<file path="config.mk">
export PLATFORM = asap7
export DESIGN_NAME = lidar_pwm_frontend
export DESIGN_NICKNAME = d
export VERILOG_FILES = /design/src/rtl/lidar_pwm_frontend.sv
export SDC_FILE = /design/constraint.sdc
export NUM_CORES = 1
export LEC_CHECK = 0
export ABC_AREA = 1
export BUFFER_PORTS_ARGS = -buffer_cell BUFx4_ASAP7_75t_R
export CORE_UTILIZATION = 40
export CORNER = TC
export CTS_CLUSTER_DIAMETER = 30
export CTS_CLUSTER_SIZE = 10
export DETAILED_ROUTE_END_ITERATION = 6
export HOLD_SLACK_MARGIN = 6.0
export PLACE_DENSITY = 0.57
export SETUP_SLACK_MARGIN = 50.0
export SLEW_MARGIN = 20
export SYNTH_ARGS = -nofsm -noshare
export SYNTH_HDL_FRONTEND = slang
export SYNTH_SLANG_ARGS = --single-unit
</file>
<file path="constraint.sdc">
# times in ps, capacitances in fF
create_clock -name clk -period 330 [get_ports clk]
set_input_delay 16.5 -clock clk [delete_from_list [all_inputs] [get_ports clk]]
set_output_delay 16.5 -clock clk [all_outputs]
set_load 0.5 [all_outputs]
</file>
<file path="src/rtl/lidar_pwm_frontend.sv">
// ---------------------------------------------------------------------------
// lidar_pwm_frontend
//
// Three-channel LIDAR front-end. Each channel measures the high time of a
// distance sensor's PWM output in clk cycles and turns it into an
// obstacle-near level with hysteresis. A per-channel watchdog flags sensors
// whose line has stopped toggling, whether it is stuck low or stuck high.
// near[0] feeds sensor1 of the speaker-priority state machine, near[2] feeds
// sensor3.
//
// Parameters
//   CNT_W    width of the pulse-width and watchdog counters
//   NEAR_TH  widths below this many cycles mean "near"
//   HYST     extra width above NEAR_TH needed before "near" clears
//   TIMEOUT  cycles without a rising edge before a channel is faulted
//            (must be below 2**CNT_W)
//
// Ports
//   clk        system clock, rising edge
//   rst        synchronous reset, active high, overrides everything
//   ena        design enable; 0 abandons measurements and freezes state
//   pwm_in     [2:0] raw sensor PWM, asynchronous to clk
//   near       [2:0] registered obstacle-near level per channel
//   fault      [2:0] registered sensor-fault level per channel
//   meas_done  [2:0] one-cycle pulse per completed width measurement
// ---------------------------------------------------------------------------

// ---------------------------------------------------------------------------
// lidar_pwm_channel
//
// One independent measurement channel. Channels share nothing except the
// clock, reset and enable, so the top level is simply three of these.
//
// Ports
//   clk, rst, ena   as for the top level
//   pwm             raw PWM input for this channel
//   near            obstacle-near level
//   fault           sensor-fault level
//   meas_done       one-cycle pulse per completed measurement
// ---------------------------------------------------------------------------
module lidar_pwm_channel #(
    parameter int unsigned CNT_W   = 16,
    parameter int unsigned NEAR_TH = 1000,
    parameter int unsigned HYST    = 100,
    parameter int unsigned TIMEOUT = 50000
) (
    input  logic clk,
    input  logic rst,
    input  logic ena,
    input  logic pwm,
    output logic near,
    output logic fault,
    output logic meas_done
);

    // Thresholds are widened by one bit so NEAR_TH + HYST cannot wrap
    // when it is compared against a full-scale width.
    localparam logic [CNT_W:0]   NEAR_LIM  = (CNT_W + 1)'(NEAR_TH);
    localparam logic [CNT_W:0]   CLEAR_LIM = (CNT_W + 1)'(NEAR_TH + HYST);
    localparam logic [CNT_W-1:0] WD_LIM    = CNT_W'(TIMEOUT);
    localparam logic [CNT_W-1:0] WD_PRE    = CNT_W'(TIMEOUT - 1);
    localparam logic [CNT_W-1:0] CNT_ONE   = CNT_W'(1);
    localparam logic [CNT_W-1:0] CNT_MAX   = '1;

    logic             sync_q1;
    logic             sync_q2;
    logic             s_d;
    logic             s_dd;
    logic             rise;
    logic             fall;
    logic             level;

    logic [CNT_W-1:0] width_cnt;
    logic [CNT_W-1:0] width_nxt;
    logic [CNT_W-1:0] wd_cnt;
    logic [CNT_W-1:0] wd_nxt;
    logic             armed;
    logic             armed_nxt;
    logic             near_nxt;
    logic             fault_nxt;
    logic             done_nxt;

    // Two-flop synchronizer (sync_q2 is the synchronized level) followed by
    // two history flops. Edges are taken between the history stages, which
    // places every decision three clk edges after pwm first samples a new
    // level. This chain runs regardless of ena so it never holds stale data.
    always_ff @(posedge clk) begin
        if (rst) begin
            sync_q1 <= 1'b0;
            sync_q2 <= 1'b0;
            s_d     <= 1'b0;
            s_dd    <= 1'b0;
        end else begin
            sync_q1 <= pwm;
            sync_q2 <= sync_q1;
            s_d     <= sync_q2;
            s_dd    <= s_d;
        end
    end

    assign level = s_d;
    assign rise  = s_d & ~s_dd;
    assign fall  = ~s_d & s_dd;

    // Next-state logic for the width counter, watchdog and outputs.
    // The watchdog is evaluated last so a timeout overrides anything the
    // width logic decided in the same cycle, except that a rising edge
    // always reloads the watchdog and prevents the fault.
    always_comb begin
        width_nxt = width_cnt;
        wd_nxt    = wd_cnt;
        armed_nxt = armed;
        near_nxt  = near;
        fault_nxt = fault;
        done_nxt  = 1'b0;

        if (!ena) begin
            armed_nxt = 1'b0;
        end else begin
            if (rise) begin
                width_nxt = CNT_ONE;
                armed_nxt = 1'b1;
            end else if (level && armed && (width_cnt != CNT_MAX)) begin
                width_nxt = width_cnt + CNT_ONE;
            end

            // A full-scale width may be a truncated count, so it is
            // always treated as far rather than trusted numerically.
            if (fall && armed) begin
                done_nxt  = 1'b1;
                armed_nxt = 1'b0;
                fault_nxt = 1'b0;
                if (width_cnt == CNT_MAX) begin
                    near_nxt = 1'b0;
                end else if ({1'b0, width_cnt} < NEAR_LIM) begin
                    near_nxt = 1'b1;
                end else if ({1'b0, width_cnt} >= CLEAR_LIM) begin
                    near_nxt = 1'b0;
                end
            end

            if (rise) begin
                wd_nxt = '0;
            end else if (wd_cnt >= WD_PRE) begin
                wd_nxt    = WD_LIM;
                fault_nxt = 1'b1;
                near_nxt  = 1'b0;
                armed_nxt = 1'b0;
            end else begin
                wd_nxt = wd_cnt + CNT_ONE;
            end
        end
    end

    // State and output registers.
    always_ff @(posedge clk) begin
        if (rst) begin
            width_cnt <= '0;
            wd_cnt    <= '0;
            armed     <= 1'b0;
            near      <= 1'b0;
            fault     <= 1'b0;
            meas_done <= 1'b0;
        end else begin
            width_cnt <= width_nxt;
            wd_cnt    <= wd_nxt;
            armed     <= armed_nxt;
            near      <= near_nxt;
            fault     <= fault_nxt;
            meas_done <= done_nxt;
        end
    end

endmodule

module lidar_pwm_frontend #(
    parameter int unsigned CNT_W   = 16,
    parameter int unsigned NEAR_TH = 1000,
    parameter int unsigned HYST    = 100,
    parameter int unsigned TIMEOUT = 50000
) (
    input  logic       clk,
    input  logic       rst,
    input  logic       ena,
    input  logic [2:0] pwm_in,
    output logic [2:0] near,
    output logic [2:0] fault,
    output logic [2:0] meas_done
);

    // One fully independent channel per sensor.
    for (genvar i = 0; i < 3; i++) begin : g_chan
        lidar_pwm_channel #(
            .CNT_W  (CNT_W),
            .NEAR_TH(NEAR_TH),
            .HYST   (HYST),
            .TIMEOUT(TIMEOUT)
        ) u_chan (
            .clk      (clk),
            .rst      (rst),
            .ena      (ena),
            .pwm      (pwm_in[i]),
            .near     (near[i]),
            .fault    (fault[i]),
            .meas_done(meas_done[i])
        );
    end

endmodule

</file>
==> impl_results.md, run 1 <==
* Max-slew violations at 0
* WL/cell at 1.72 um
* Initial Utilization at 0.409
* Fin. Hold Viols at 0
* Worst min path class: primary input to flip-flop
* Fmax at 3620 MHz
* DR iter-0 viols at 112
* CP startpoint kind: flip-flop
* Logic pwr share at 0.057
* Critical Path, Cell by Cell: NOR2x1 > NAND2x1 > NOR2x2 > NAND3x1 > OAI21x1 > NOR2x2 > BUFx3 > AOI21x1 > OA21x2
* # setup viols final at 0
* Slew margin rel. at 0.612
* Reg2Reg Launch Point: g_chan[2].u_chan.width_cnt[6]
* Worst-Skew Late Latency at 91 ps
* Worst R2R Path Depth at 9
* Crit path DAT at 347 ps
* Yosys top cell area share at 0.321
* Antenna-violating nets left at 0
* CTS H-tree lvls at 4
* WL final at 1920 um
* Site Rows at 60
* Die Y at 18.5 um
* Endpoint, Worst Hold: g_chan[0].u_chan.wd_cnt[10]
* Switching portion of total power at 0.252
* Share of cells above drive strength 1 at 0.275
* Tightest Pin Transition at 124 ps
* Sink Count at 120
* Clock buffer count from CTS at 17
* Synthesized net count at 915
* Fin crit share at 0.836
* Synthesized flop and latch total at 120
* Post-layout min period at 276 ps
* CP max stage delay at 66 ps
* Post-DR vias/cell at 6.57
* GRT Util Overall at 0.0698
* Crit path max fanout at 6
* Clk pin slew, worst setup/hold paths at 17 ps
* Critical setup path kind: flip-flop to flip-flop
* Area Overhead vs Synth at 13.7%
* Worst setup margin at 54.0 ps
* Flop-to-flop setup slack at 54 ps
* Chip width at 18.5 um
* Hold path cells at 4
* CTS max path bufs at 2
* Worst slack at placement at 35.6 ps
* Commonest non-fill, non-tap cells in the layout: INVx1, DFFHQNx1, NOR2x1
* Power Dens Cells at 8250 mW/mm^2
* CORE AREA at 267 um^2
* NetSw at 258 uW
* Root Driver: BUFx4
* CP required at 401 ps
* Critical Path Sink Type: flip-flop
* TritonCTS clock tree: built
* Area of the die at 343 um^2
* RSZ-0062 raised after global routing: true
* Largest family of logic cells by synthesized area: simple AND/OR/NAND/NOR gates
* Final net count at 986
* Distinct cell type count after synthesis at 41
* 1st-pass router iterations at 2
* Number of global-route vias before repair at 6,696
* Simple-gate share of the synthesized area at 0.323
* Commonest non-fill, non-tap cell in the layout: INVx1
* Synth area leaders: DFFHQNx1, NOR2x1, AOI21x1
* FF-to-FF End: g_chan[2].u_chan.width_cnt[0]
* Grt total ovfl at 0
* Max Cap Viol at 0
* Critical path's slowest cell: DFFHQNx1
* Min-delay src: rst
* Crit path from: g_chan[2].u_chan.width_cnt[6]
* DRC at 0
* Cell taking the most area after synthesis: DFFHQNx1
* YS warnings at 1
* Post-DP HPWL at 1340 um
* Antenna cell count at 0
* Register area share after synthesis at 0.321
* Placer congestion estimate at 0.532
* I/O pin cnt at 15
* Layout Skew at 13.7 ps
* Pin count of the biggest net entering global routing at 33
* Adder-Cell Fraction of Synth Area at 0
* Via Count at 7,307
* Mapped cell area at 109 um^2
* Post-synthesis compound-gate area fraction at 0.241
* TNS Setup at 0 ps
* Post-Syn Instances at 909
* Worst vdd ir at 0.00390 V
* Most used cell, CP: NOR2x2
* Port bufs at 14
* Status: finished clean
* Clk pwr share at 0.513
* Internal at 765 uW
* Static Leak at 0.121 uW
* Syn_area_per_cell at 0.120 um^2
* Post-synthesis xor/xnor area fraction at 0.0279
* First-pass GRT wire length at 3130 um
* Reg power frac at 0.430
[what timing repair did]
item	4_1_cts	5_1_grt
endpoints found under the setup margin	56	54
resized for setup	6	14
hold endpoints to repair	17	0
pin swaps	4	4
setup buffers	13	19
gates cloned	0	1
hold buffers	18	0
[state kept, by name, summed over array words and instances, names as in the netlist]
name                     count
g_chan.u_chan.level          3
g_chan.u_chan.armed          3
g_chan.u_chan.width_cnt     48
g_chan.u_chan.sync_q2        3
g_chan.u_chan.s_dd           3
g_chan.u_chan.sync_q1        3
g_chan.u_chan.fault          3
g_chan.u_chan.wd_cnt        48
g_chan.u_chan.meas_done      3
g_chan.u_chan.near           3
[power groups by stage]
stage	combinational (uW)	clock [uW]	sequential [uW]
after global routing	61.3	545	439
after detailed placement	52.8	0	454
final	57.9	525	440
after CTS	58.2	530	440
after global placement	52.7	0	454
after floorplan	48.6	0	454
[worst max-delay path, delay by kind of cell (launching register included)]
family	cells	cell delay (ps)
buffers and inverters	1	33
flip-flops	1	66
AO/OA/AOI/OAI	3	71
AND/OR/NAND/NOR	5	86
[through the flow]
step                      power, uW   util  cell area, um^2  instances  hold WS, ps
after floorplan                 503      -              110        909         23.6
after global placement          507  0.424              113       1030         48.1
after detailed placement        507  0.424              113       1030         48.3
after CTS                      1030  0.457              122       1093         12.7
after global routing           1050  0.465              124       1113         9.30
final                          1020  0.465              124       1113         7.90
[worst max-delay path by stage]
stage | cells after the start | endpoint
CTS | 8 | g_chan[0].u_chan.width_cnt[11]
global placement | 9 | g_chan[1].u_chan.width_cnt[9]
finish | 9 | g_chan[2].u_chan.width_cnt[0]
detailed placement | 9 | g_chan[1].u_chan.width_cnt[7]
floorplan | 9 | g_chan[1].u_chan.width_cnt[12]
global route | 8 | g_chan[2].u_chan.width_cnt[0]
[layout make-up]
type                            count  area (um^2)
Clock inverter                     12         1.65
Inverter                          132         6.11
Timing Repair Buffer               86         7.79
Fill cell                        1322          143
Clock buffer                       20         4.45
Multi-Input combinational cell    623         65.6
Tap cell                          120         3.50
Sequential cell                   120         35.0
[kinds of logic (layout without fill, tap and decap cells)]
| family | Yosys count | count (layout) |
|---|---|---|
| xor gates and xnor gates | 19 | 19 |
| buffers and inverters | 166 | 250 |
| and+or+nand+nor | 368 | 368 |
| AOI/OAI and AO/OA | 236 | 236 |
| DFF | 120 | 120 |
[routing by layer]
metal  part of all wire  routed length [um]  vias up  track usage
M7                    0                   0        -            0
M6                    0                   0        0            0
M5                0.010                  20        0       0.0130
M4                0.052                  99       25       0.0195
M3                 0.50                 952      187        0.139
M2                 0.44                 848     4020        0.168
M1                    -                   -     3075            -
[Yosys cell counts]
library cell / n
NOR2x2: 9
BUFx3: 2
OAI22x1: 9
INVx3: 1
DFFHQNx1: 120
BUFx2: 24
NOR2x1: 116
AND5x1: 3
AND3x1: 43
AO32x1: 2
AO22x1: 2
BUFx6f: 3
AO21x1: 42
OR3x1: 11
BUFx16f: 1
NAND2x2: 12
AOI21x1: 83
OR3x2: 2
NAND3x1: 6
AND2x4: 1
INVx1: 128
NOR3x1: 9
AOI22x1: 1
OA22x2: 1
OR4x1: 2
OR2x2: 2
NAND2x1: 89
OAI21x1: 62
XNOR2x2: 3
XOR2x2: 16
NAND3x2: 2
INVx8: 2
AND2x2: 50
OA21x2: 31
OA211x2: 1
INVx2: 1
BUFx4f: 1
AND4x1: 11
AOI211x1: 2
BUFx5: 1
BUFx12f: 2
No activity file was read; power rests on OpenSTA's default activity.
==> run 2: changes to the inputs <==
--- a/config.mk
+++ b/config.mk
@@ -5,7 +5,7 @@
 export SDC_FILE = /design/constraint.sdc
 export NUM_CORES = 1
 export LEC_CHECK = 0
-export ABC_AREA = 1
+export ABC_AREA = 0
 export BUFFER_PORTS_ARGS = -buffer_cell BUFx4_ASAP7_75t_R
 export CORE_UTILIZATION = 40
 export CORNER = TC
@@ -13,7 +13,7 @@
 export CTS_CLUSTER_SIZE = 10
 export DETAILED_ROUTE_END_ITERATION = 6
 export HOLD_SLACK_MARGIN = 6.0
-export PLACE_DENSITY = 0.57
+export PLACE_DENSITY = 0.59
 export SETUP_SLACK_MARGIN = 50.0
 export SLEW_MARGIN = 20
 export SYNTH_ARGS = -nofsm -noshare
==> constraint.sdc (replaced) <==
# times in ps, capacitances in fF
create_clock -name clk -period 222 [get_ports clk]
set_input_delay 11.1 -clock clk [delete_from_list [all_inputs] [get_ports clk]]
set_output_delay 11.1 -clock clk [all_outputs]
set_load 0.5 [all_outputs]
==> run 2 against run 1 <==
  * The run now ends with negative setup slack unresolved
  * Worst hold slack improved by 1.1 ps
  * Count of clock-buffer cells in the layout up 7
  * Die area fell by 8.6%
  * Clock power grew 61%
  * Synthesized cell count shrank 13%
  * Non-clock buffer count up 204
  * Core utilization is 8.7 points higher
  * Cell area up 7.2%
  * Critical path depth decreased by 2
  * Wire length grew 13%
  * Largest power group unchanged
==> impl_results.md, run 2 <==
* WL/cell at 1.85 um (+7.1%)
* Mapped cell area at 98.6 um^2 (-9.6%)
* Slew margin rel. at 0.757 (+0.145)
* M3 Use GR at 0.182 (+0.0429)
* Ys flop type: DFFHQNx1
* Worst R2R Path Depth at 7 (-2)
* # setup viols final at 104 (+104)
* Power Dens Cells at 12,000 mW/mm^2 (+45%)
* Critical Path, Cell by Cell: OR4x1 > BUFx3 > OR2x2 > OA211x2 > BUFx3 > OA21x2 > AND2x2
* Util after Layout at 0.552 (+0.0871)
* Worst setup margin at -53.1 ps (-107 ps)
* Max Cap Viol at 0 (unchanged)
* Pin count of the biggest net entering global routing at 37 (+12%)
* Worst-Skew Late Latency at 85 ps (-6 ps)
* Commonest non-fill, non-tap cells in the layout: BUFx3, DFFHQNx1, INVx1
* Synth area leaders: DFFHQNx1, AO21x1, NOR2x1
* Antenna cell count at 0 (unchanged)
* CP required at 298 ps (-102 ps)
* Grt total ovfl at 0 (unchanged)
* GR Layer Usage M4 at 0.0181 (-0.00146)
* Synth cell count leaders: DFFHQNx1, INVx1, AO21x1, NOR2x1, BUFx2
* Fin. Hold Viols at 0 (unchanged)
* 1st-pass router iterations at 6 (+4)
* Site Rows at 57 (-5.0%)
* Failing checks: negative setup slack
* Area Overhead vs Synth at 34.9%
* Final net count at 1,054 (+6.9%)
* Distinct cell type count after synthesis at 34 (-17%)
* Fin crit share at 1.24 (+0.403)
* Max-slew violations at 0 (unchanged)
* Synthesized net count at 799 (-13%)
* Post-layout min period at 275 ps (-0.937 ps)
* GRT Util Overall at 0.0843 (+0.0145)
* Clk pin slew, worst setup/hold paths at 14 ps (-3 ps)
* Fmax at 3640 MHz (+0.34%)
* Fill cell total of the finished layout at 1,167 (-12%)
* Reg area at 35.0 um^2 (unchanged)
* Post-DR vias/cell at 7.03 (+7.1%)
* Hold path cells at 4 (unchanged)
* TNS Setup at -3806 ps (-3806 ps)
* M2 usage at 0.193 (+0.0244)
* Critical Path Sink Type: flip-flop
* CP startpoint kind: flip-flop
* Synthesized flop and latch total at 120 (unchanged)
* CTS max path bufs at 2 (unchanged)
* Initial Utilization at 0.409 (about the same)
* Static Leak at 0.158 uW (+30%)
* Root Driver: BUFx4
* WL final at 2170 um (+13%)
* Number of global-route vias before repair at 7,810 (+17%)
* I/O pin cnt at 15 (unchanged)
* TritonCTS clock tree: built
* Most numerous cell in the Yosys netlist: DFFHQNx1
* Post-Syn Instances at 793 (-13%)
* Clock buffer count from CTS at 17 (unchanged)
* Syn_area_per_cell at 0.124 um^2 (+3.6%)
* Critical setup path kind: flip-flop to flip-flop
* Share of cells above drive strength 1 at 0.444 (+0.169)
* Tightest Pin Transition at 77.8 ps (-46.2 ps)
* CORE AREA at 241 um^2 (-9.7%)
* Status: finished, violations left
* Worst slack at placement at -54.7 ps (-90.2 ps)
* CTS H-tree lvls at 4 (unchanged)
* CP max stage delay at 53 ps (-13 ps)
* Antenna-violating nets left at 0 (unchanged)
* Largest regs: g_chan.u_chan.wd_cnt (48), g_chan.u_chan.width_cnt (48)
* DRC at 0 (unchanged)
* First-pass GRT wire length at 3580 um (+14%)
* Multi-input gate area at 57.4 um^2 (-12%)
* Layer with the highest usage: M2
* Cell taking the most area after synthesis: DFFHQNx1
* YS warnings at 1 (unchanged)
* Sink Count at 120 (unchanged)
* Layout Skew at 6.16 ps (-7.56 ps)
* Worst vdd ir at 0.00716 V (+84%)
* Register area share after synthesis at 0.355 (+0.0341)
* Chip width at 17.7 um (-4.4%)
* Port bufs at 14 (unchanged)
* Crit path max fanout at 6 (unchanged)
* Area of the die at 313 um^2 (-8.6%)
* Placer congestion estimate at 0.572 (+7.5%)
* RSZ-0062 raised after global routing: true
* Critical path's slowest cell: DFFHQNx1
* Ys async rst share at 0 (unchanged)
* DR iter-0 viols at 210 (+88%)
* Post-DP HPWL at 1520 um (+13%)
* Via Count at 8,263 (+13%)
* Die Y at 17.7 um (-4.4%)
* Crit path DAT at 351 ps (+5 ps)
* Yosys top cell area share at 0.355 (+0.0341)
* Most used cell, CP: BUFx3
* Worst min path class: primary input to flip-flop
* Commonest non-fill, non-tap cell in the layout: BUFx3
## run 2: cell count changes after synthesis, moves of 14 or more
cell / previous run / this run
AO21x1: 42 / 69
OR3x1: 11 / 43
INVx1: 128 / 78
BUFx2: 24 / 48
OA211x2: 1 / 26
AND2x2: 50 / 26
XOR2x2: 16 / 2
OR2x2: 2 / 22
NOR2x1: 116 / 62
AOI21x1: 83 / 18
OR4x1: 2 / 42
OAI21x1: 62 / 24
NAND2x1: 89 / 27
## run 2: repair_timing
item | in CTS | in global routing
endpoints found under the hold margin | 39 | 0
pin swaps | 89 | 56
setup buffers | 31 | 21
setup endpoints to repair | 117 | 117
hold buffers | 16 | 0
resized for setup | 35 | 9
cloned | 3 | 0
## run 2: layout make-up
class                      instances  area share
clock buffer                      27      0.0441
clock inverter                     5     0.00318
inverter                          78      0.0260
multi-input combinational        541       0.431
sequential                       120       0.263
tap                              114      0.0250
timing repair buffer             290       0.207
## run 2: per-stage QoR
step | hold slack [ps] | area, um^2 | total power (uW) | instances
after global routing | 6.37 | 133 | 1620 | 1175
after floorplan | 17.1 | 99.5 | 731 | 793
final | 9.00 | 133 | 1590 | 1175
after CTS | 6.15 | 131 | 1600 | 1154
after global placement | 41.9 | 119 | 757 | 1072
after detailed placement | 41.8 | 119 | 758 | 1072
## run 2: final timing paths
kind                              start                          to  slack [ps]
min                                 ena  g_chan[1].u_chan.wd_cnt[6]           9
max reg2reg  g_chan[1].u_chan.wd_cnt[3]  g_chan[1].u_chan.wd_cnt[7]         -53
min reg2reg    g_chan[0].u_chan.sync_q1    g_chan[0].u_chan.sync_q2          47
max          g_chan[1].u_chan.wd_cnt[3]  g_chan[1].u_chan.wd_cnt[7]         -53
## run 2: metal layers
metal / wire, um / part of all wire / vias to the layer above
M1: - / - / 3375
M2: 874 / 0.40 / 4523
M3: 1150 / 0.53 / 339
M4: 128 / 0.059 / 26
M5: 22 / 0.010 / 0
M6: 0 / 0 / 0
M7: 0 / 0 / -
## run 2: where the power goes
| group | switching, uW | internal (uW) | total [uW] |
|---|---|---|---|
| combinational | 49.9 | 43.4 | 93.4 |
| sequential | 3.63 | 650 | 654 |
| clock | 287 | 560 | 847 |
## run 2: cells by family (layout without fill, tap and decap cells)
group | after synthesis | after routing | synth area share
flip-flops | 120 | 120 | 0.355
buffers and inverters | 134 | 400 | 0.0778
AND/OR/NAND/NOR | 312 | 312 | 0.301
XOR/XNOR | 11 | 11 | 0.0179
AO/OA/AOI/OAI | 216 | 218 | 0.249
## run 2: worst max-delay path, delay by kind of cell, from the launching register on
kind                   cells  cell delay (ps)
and+or+nand+nor            3               92
buffers and inverters      2               48
AOI/OAI and AO/OA          2               74
DFF                        1               53
